[src/rtl/stall_ctrl_if.sv]
// Pipeline-side view of the stall controller: stage instruction words in,
// pipeline-register/PC control out.
interface stall_ctrl_if;
  logic [31:0] D_IR;
  logic [31:0] E_IR;
  logic [31:0] M_IR;
  logic        PC_We;
  logic        D_We;
  logic        E_Rst;
  logic        Stall;
  logic        Busy;

  modport master (
    output D_IR, E_IR, M_IR,
    input  PC_We, D_We, E_Rst, Stall, Busy
  );

  modport slave (
    input  D_IR, E_IR, M_IR,
    output PC_We, D_We, E_Rst, Stall, Busy
  );
endinterface

[src/rtl/stall_ctrl.sv]
// Hazard/stall controller for the 5-stage MIPS pipeline: Tuse/Tnew data hazards
// plus a mult/div busy window, driving PC/FD enables and the D/E bubble clear.
module stall_ctrl #(
  parameter int MULT_CYC = 5,
  parameter int DIV_CYC  = 10
) (
  input logic         Clk,
  input logic         Rst,
  stall_ctrl_if.slave bus
);

  typedef struct packed {
    logic       use_rs;
    logic       use_rt;
    logic [1:0] tuse_rs;
    logic [1:0] tuse_rt;
    logic       mdu_op;
  } src_t;

  typedef struct packed {
    logic [4:0] dst;
    logic [1:0] tnew;
  } dst_t;

  // Source-side decode of the D stage word: which registers are read and how soon.
  function automatic src_t src_decode(input logic [5:0] op, input logic [5:0] fn);
    src_t s;
    s = '0;
    case (op)
      6'h00: begin
        case (fn)
          6'h21, 6'h23: begin
            s.use_rs = 1'b1; s.use_rt = 1'b1; s.tuse_rs = 2'd1; s.tuse_rt = 2'd1;
          end
          6'h18, 6'h19, 6'h1A, 6'h1B: begin
            s.use_rs = 1'b1; s.use_rt = 1'b1; s.tuse_rs = 2'd1; s.tuse_rt = 2'd1;
            s.mdu_op = 1'b1;
          end
          6'h08: begin
            s.use_rs = 1'b1; s.tuse_rs = 2'd0;
          end
          6'h10, 6'h12: s.mdu_op = 1'b1;
          6'h11, 6'h13: begin
            s.use_rs = 1'b1; s.tuse_rs = 2'd1; s.mdu_op = 1'b1;
          end
          default: ;
        endcase
      end
      6'h0D, 6'h23: begin
        s.use_rs = 1'b1; s.tuse_rs = 2'd1;
      end
      6'h2B: begin
        s.use_rs = 1'b1; s.tuse_rs = 2'd1; s.use_rt = 1'b1; s.tuse_rt = 2'd2;
      end
      6'h04: begin
        s.use_rs = 1'b1; s.use_rt = 1'b1; s.tuse_rs = 2'd0; s.tuse_rt = 2'd0;
      end
      default: ;
    endcase
    return s;
  endfunction

  // Destination and remaining cycles until the result is forwardable, per stage.
  function automatic dst_t dst_decode(input logic [5:0] op, input logic [5:0] fn,
                                      input logic [4:0] rt, input logic [4:0] rd,
                                      input logic in_m);
    dst_t d;
    d = '0;
    case (op)
      6'h00: begin
        if (fn == 6'h21 || fn == 6'h23 || fn == 6'h10 || fn == 6'h12) begin
          d.dst  = rd;
          d.tnew = in_m ? 2'd0 : 2'd1;
        end
      end
      6'h0D, 6'h0F: begin
        d.dst  = rt;
        d.tnew = in_m ? 2'd0 : 2'd1;
      end
      6'h23: begin
        d.dst  = rt;
        d.tnew = in_m ? 2'd1 : 2'd2;
      end
      6'h03: begin
        d.dst  = 5'd31;
        d.tnew = 2'd0;
      end
      default: ;
    endcase
    return d;
  endfunction

  function automatic logic hazard(input src_t s, input logic [4:0] rs,
                                  input logic [4:0] rt, input dst_t d);
    return (d.dst != 5'd0) &&
           ((s.use_rs && rs == d.dst && s.tuse_rs < d.tnew) ||
            (s.use_rt && rt == d.dst && s.tuse_rt < d.tnew));
  endfunction

  logic [3:0] mdu_cnt;
  logic       e_mult;
  logic       e_div;
  logic       busy;
  logic       data_stall;
  logic       mdu_stall;
  logic       stall;
  src_t       d_src;
  dst_t       e_dst;
  dst_t       m_dst;
  logic       unused_bits;

  assign unused_bits = ^{bus.D_IR[15:6], bus.E_IR[25:21], bus.E_IR[10:6],
                         bus.M_IR[25:21], bus.M_IR[10:6]};

  assign e_mult = (bus.E_IR[31:26] == 6'h00) &&
                  (bus.E_IR[5:0] == 6'h18 || bus.E_IR[5:0] == 6'h19);
  assign e_div  = (bus.E_IR[31:26] == 6'h00) &&
                  (bus.E_IR[5:0] == 6'h1A || bus.E_IR[5:0] == 6'h1B);

  // Busy window starts counting once the mult/div has left E; a new one reloads.
  always_ff @(posedge Clk) begin
    if (Rst) begin
      mdu_cnt <= 4'd0;
    end else if (e_mult) begin
      mdu_cnt <= 4'(MULT_CYC);
    end else if (e_div) begin
      mdu_cnt <= 4'(DIV_CYC);
    end else if (mdu_cnt != 4'd0) begin
      mdu_cnt <= mdu_cnt - 4'd1;
    end
  end

  assign busy = (mdu_cnt != 4'd0);

  always_comb begin
    d_src      = src_decode(bus.D_IR[31:26], bus.D_IR[5:0]);
    e_dst      = dst_decode(bus.E_IR[31:26], bus.E_IR[5:0], bus.E_IR[20:16],
                            bus.E_IR[15:11], 1'b0);
    m_dst      = dst_decode(bus.M_IR[31:26], bus.M_IR[5:0], bus.M_IR[20:16],
                            bus.M_IR[15:11], 1'b1);
    data_stall = hazard(d_src, bus.D_IR[25:21], bus.D_IR[20:16], e_dst) ||
                 hazard(d_src, bus.D_IR[25:21], bus.D_IR[20:16], m_dst);
    mdu_stall  = d_src.mdu_op && (busy || e_mult || e_div);
    stall      = (data_stall || mdu_stall) && !Rst;
  end

  assign bus.Stall = stall;
  assign bus.Busy  = busy;
  assign bus.PC_We = !stall;
  assign bus.D_We  = !stall;
  assign bus.E_Rst = stall || Rst;

endmodule
[src/flat_wrapper.sv]
// flat-port wrapper written by rule: the top's interface ports become plain ports
module stall_ctrl_flat 
#(
  parameter int MULT_CYC = 5,
  parameter int DIV_CYC  = 10
)
  (Clk, Rst, bus_D_IR, bus_E_IR, bus_M_IR, bus_PC_We, bus_D_We, bus_E_Rst, bus_Stall, bus_Busy);
  stall_ctrl_if bus_i ();
  input logic Clk;
  input logic Rst;
  input wire logic [$bits(bus_i.D_IR)-1:0] bus_D_IR;
  input wire logic [$bits(bus_i.E_IR)-1:0] bus_E_IR;
  input wire logic [$bits(bus_i.M_IR)-1:0] bus_M_IR;
  output wire logic [$bits(bus_i.PC_We)-1:0] bus_PC_We;
  output wire logic [$bits(bus_i.D_We)-1:0] bus_D_We;
  output wire logic [$bits(bus_i.E_Rst)-1:0] bus_E_Rst;
  output wire logic [$bits(bus_i.Stall)-1:0] bus_Stall;
  output wire logic [$bits(bus_i.Busy)-1:0] bus_Busy;
  assign bus_i.D_IR = bus_D_IR;
  assign bus_i.E_IR = bus_E_IR;
  assign bus_i.M_IR = bus_M_IR;
  assign bus_PC_We = bus_i.PC_We;
  assign bus_D_We = bus_i.D_We;
  assign bus_E_Rst = bus_i.E_Rst;
  assign bus_Stall = bus_i.Stall;
  assign bus_Busy = bus_i.Busy;
  stall_ctrl #(.MULT_CYC(MULT_CYC), .DIV_CYC(DIV_CYC)) u_core (.Clk(Clk), .Rst(Rst), .bus(bus_i));
endmodule
[config.mk]
export PLATFORM = asap7
export DESIGN_NAME = stall_ctrl_flat
export DESIGN_NICKNAME = d
export VERILOG_FILES = /design/src/rtl/stall_ctrl_if.sv /design/src/rtl/stall_ctrl.sv /design/src/flat_wrapper.sv
export SDC_FILE = /design/constraint.sdc
export NUM_CORES = 1
export LEC_CHECK = 0
export BUFFER_PORTS_ARGS = -buffer_cell BUFx2_ASAP7_75t_R
export CORE_MARGIN = 3
export CORE_UTILIZATION = 46
export CORNER = TC
export DETAILED_ROUTE_END_ITERATION = 8
export PLACE_DENSITY_LB_ADDON = 0.3
export SYNTH_ARGS = -nofsm -noshare
export SYNTH_HDL_FRONTEND = slang
export SYNTH_SLANG_ARGS = --single-unit
[constraint.sdc]
# times in ps, capacitances in fF
create_clock -name Clk -period 600 [get_ports Clk]
set_clock_uncertainty 10 [all_clocks]
set_input_delay 90 -clock Clk [delete_from_list [all_inputs] [get_ports Clk]]
set_output_delay 90 -clock Clk [all_outputs]
set_load 5 [all_outputs]
==> key figures <==
Routing
  • WL final: 631 um
  • Vias: 2097
  • Detail Route Antenna Nets: 0
  • Drt pass-1 iters: 4
  • WL/cell: 1.991 um
  • Drt initial violations: 42
  • Vias per cell: 6.615
  • DRC viols: 0

Job
  • # Max-Cap Violations: 0

Synth
  • Top cell type by total area after synthesis: AO211x2
  • Synth Warn #: 1
  • Simple-gate share of the synthesized area: 41.92%
  • Top post-synthesis cells by count: 35 x INVx1, 16 x AND3x1, 10 x AO21x1, 10 x OR3x1
  • Async SR Flop Fraction: 0%
  • Adder-cell share of the synthesized area: 0%
  • Post-synthesis compound-gate area fraction: 35.75%
  • Largest family of logic cells by synthesized area: simple AND/OR/NAND/NOR gates
  • Synth cell types: 38
  • Synthesized instance count: 200
  • Synth top area share: 8.585%
  • Most numerous cell in the Yosys netlist: INVx1
  • Synth Flop Type: DFFHQNx1
  • Post-Syn Area per Cell: 0.1087 um^2
  • Post-synthesis cell area: 21.74 um^2
  • Synthesized flop and latch total: 4
  • Sequential share of the synthesized area: 5.366%
  • Syn Nets: 298
  • Xor and xnor area share after synthesis: 7.378%
  • Top post-synthesis cells by area: AO211x2 8.6%, INVx1 7.0%, AND3x1 6.4%, NAND3x1 5.9%, DFFHQNx1 5.4%

Global route
  • Pin count of the biggest net entering global routing: 9
  • GRT Total Usage: 4.425%
  • Number of global-route vias before repair: 2021
  • Global-route track usage on M3: 6.746%
  • GR Util M4: 3.172%
  • Busiest grt layer: M2
  • GR Overflow Total: 0
  • Grt M2 use: 7.143%
  • First-pass GRT wire length: 925 um

Clock network
  • CTS Hold Bufs: 0
  • CTS tree: done
  • Post_cts resized: 0
  • Clk Latency, worst-skew pair: 34 ps
  • TritonCTS sink count: 4
  • Num CTS Buffers: 3
  • Root Driver: BUFx2
  • Max Root-Sink Buffers: 2
  • Reg clk slew, reported paths: 9 ps
  • Post-CTS Setup Bufs: 0
  • CTS HTree Levels: 1

Critical path
  • CP arrival: 449 ps
  • Kind of critical path: in -> out
  • CP max FO: 5
  • CP required: 500 ps
  • Startpoint Class: input port
  • Crit end category: output port

Min path
  • Hold Crit Class: in -> reg

Placed design
  • Port Buf Inserts: 71
  • Place WS: 50.40 ps
  • Post-DP Area: 27.88 um^2
  • Detail Placement HPWL: 587.4 um
  • RePlAce Congestion: 0.5348

Power and ir drop
  • PwrDens: 1757 nW/um^2
  • Maximum vdd drop: 318.0 uV
  • Leak pwr: 23.19 nW

Timing
  • Final Max Slew Viols: 0
  • Hold_ws: 66.04 ps
  • F_max: 1820 MHz
  • Final Hold Fails: 0
  • Final WS setup: 50.53 ps
  • Slew margin rel.: 81.27%
  • RSZ-0062 raised after global routing: no
  • Min Tclk post-route: 549.5 ps
  • Final setup TNS: 0 ps
  • Period utilisation layout: 91.58%
  • Measured slew at the worst slew-check pin: 59.95 ps
  • Final setup viols: 0

Layout
  • Area delta synth->final: 29.24%
  • Biggest regs: u_core.mdu_cnt x4
  • # nets final: 369
  • Fill cell count: 289
  • Most flops, register: u_core.mdu_cnt
  • Max reg flops: 4
  • Final Instance Area: 28.10 um^2
  • Share of cells above drive strength 1: 46.47%
  • # diodes: 0
  • Final Util: 63.72%

Die
  • Rows: 24
  • Die height: 12.87 um
  • Core area: 44.09 um^2
  • Die area: 165.7 um^2
  • Die width: 12.87 um
  • Starting density of the core: 49.31%
  • I/O pins: 103

Status
  • Status: complete, no violations
==> final timing paths <==
check	cells past startpoint	to	startpoint	slack (ps)
worst min register to register	3	u_core.mdu_cnt[3]$_SDFFE_PP0P_	u_core.mdu_cnt[3]$_SDFFE_PP0P_	78
worst max-delay path	10	bus_E_Rst	bus_M_IR[29]	51
worst min-delay path	2	u_core.mdu_cnt[3]$_SDFFE_PP0P_	Rst	66
worst max register to register	5	u_core.mdu_cnt[1]$_SDFFE_PP0P_	u_core.mdu_cnt[0]$_SDFFE_PP0P_	386
==> metrics by stage <==
step | total power, mW | cells
after global placement | 0.04125 | 314
after detailed placement | 0.04152 | 314
after floorplan | 0.02969 | 200
after CTS | 0.04951 | 317
final | 0.04936 | 317
after global routing | 0.05175 | 317
==> final cells by class <==
class	count	area, um^2	share of cell area [%]
Inverter	37	1.648	5.864
Sequential cell	4	1.166	4.152
Tap cell	48	1.400	4.982
Clock buffer	3	0.2187	0.7784
Multi-Input combinational cell	154	18.49	65.80
Timing Repair Buffer	71	5.176	18.42
==> power by group <==
part	switching [mW]	internal, mW	total, mW
registers	0.00107	0.00916	0.0102
logic	0.0151	0.0160	0.0311
clock network	0.00303	0.00502	0.00805
total	0.0192	0.0302	0.0494
==> cells in the final DEF, fill, tap and decap left out, drive strengths merged <==
cell / instances
OR2: 4
AOI21: 9
AO32: 1
DFFHQN: 4
NAND2: 10
AND5: 6
OA211: 3
AO211: 8
NOR2: 7
OR5: 5
NAND3: 8
AO21: 11
INV: 37
AO31: 1
AND2: 7
AOI211: 3
XNOR2: 7
OAI21: 3
OR4: 7
AO22: 4
AND3: 16
AOI221: 1
OA21: 4
BUF: 74
AND4: 8
XOR2: 3
OR3: 11
OA31: 2
AO221: 5
==> critical path, stage by stage <==
cell     delay [ps]
BUFx2            19
OR4x1            37
OR5x1            69
AOI21x1          26
AO221x1          40
XNOR2x2          38
AND5x1           27
OA21x2           28
OR4x2            44
BUFx2            29
==> layer usage <==
metal,vias up,routed length [um]
M1,884,-
M2,1035,188
M3,128,225
M4,50,91
M5,0,125
M6,0,0
M7,-,0
==> cells by family (layout without fill, tap and decap cells) <==
logic type             count (synthesis)  in the layout
AND/OR/NAND/NOR                       89             89
flip-flops                             4              4
buffers and inverters                 42            111
XOR/XNOR                              10             10
AO/OA/AOI/OAI                         55             55
Power figures use the tool's default switching activity.
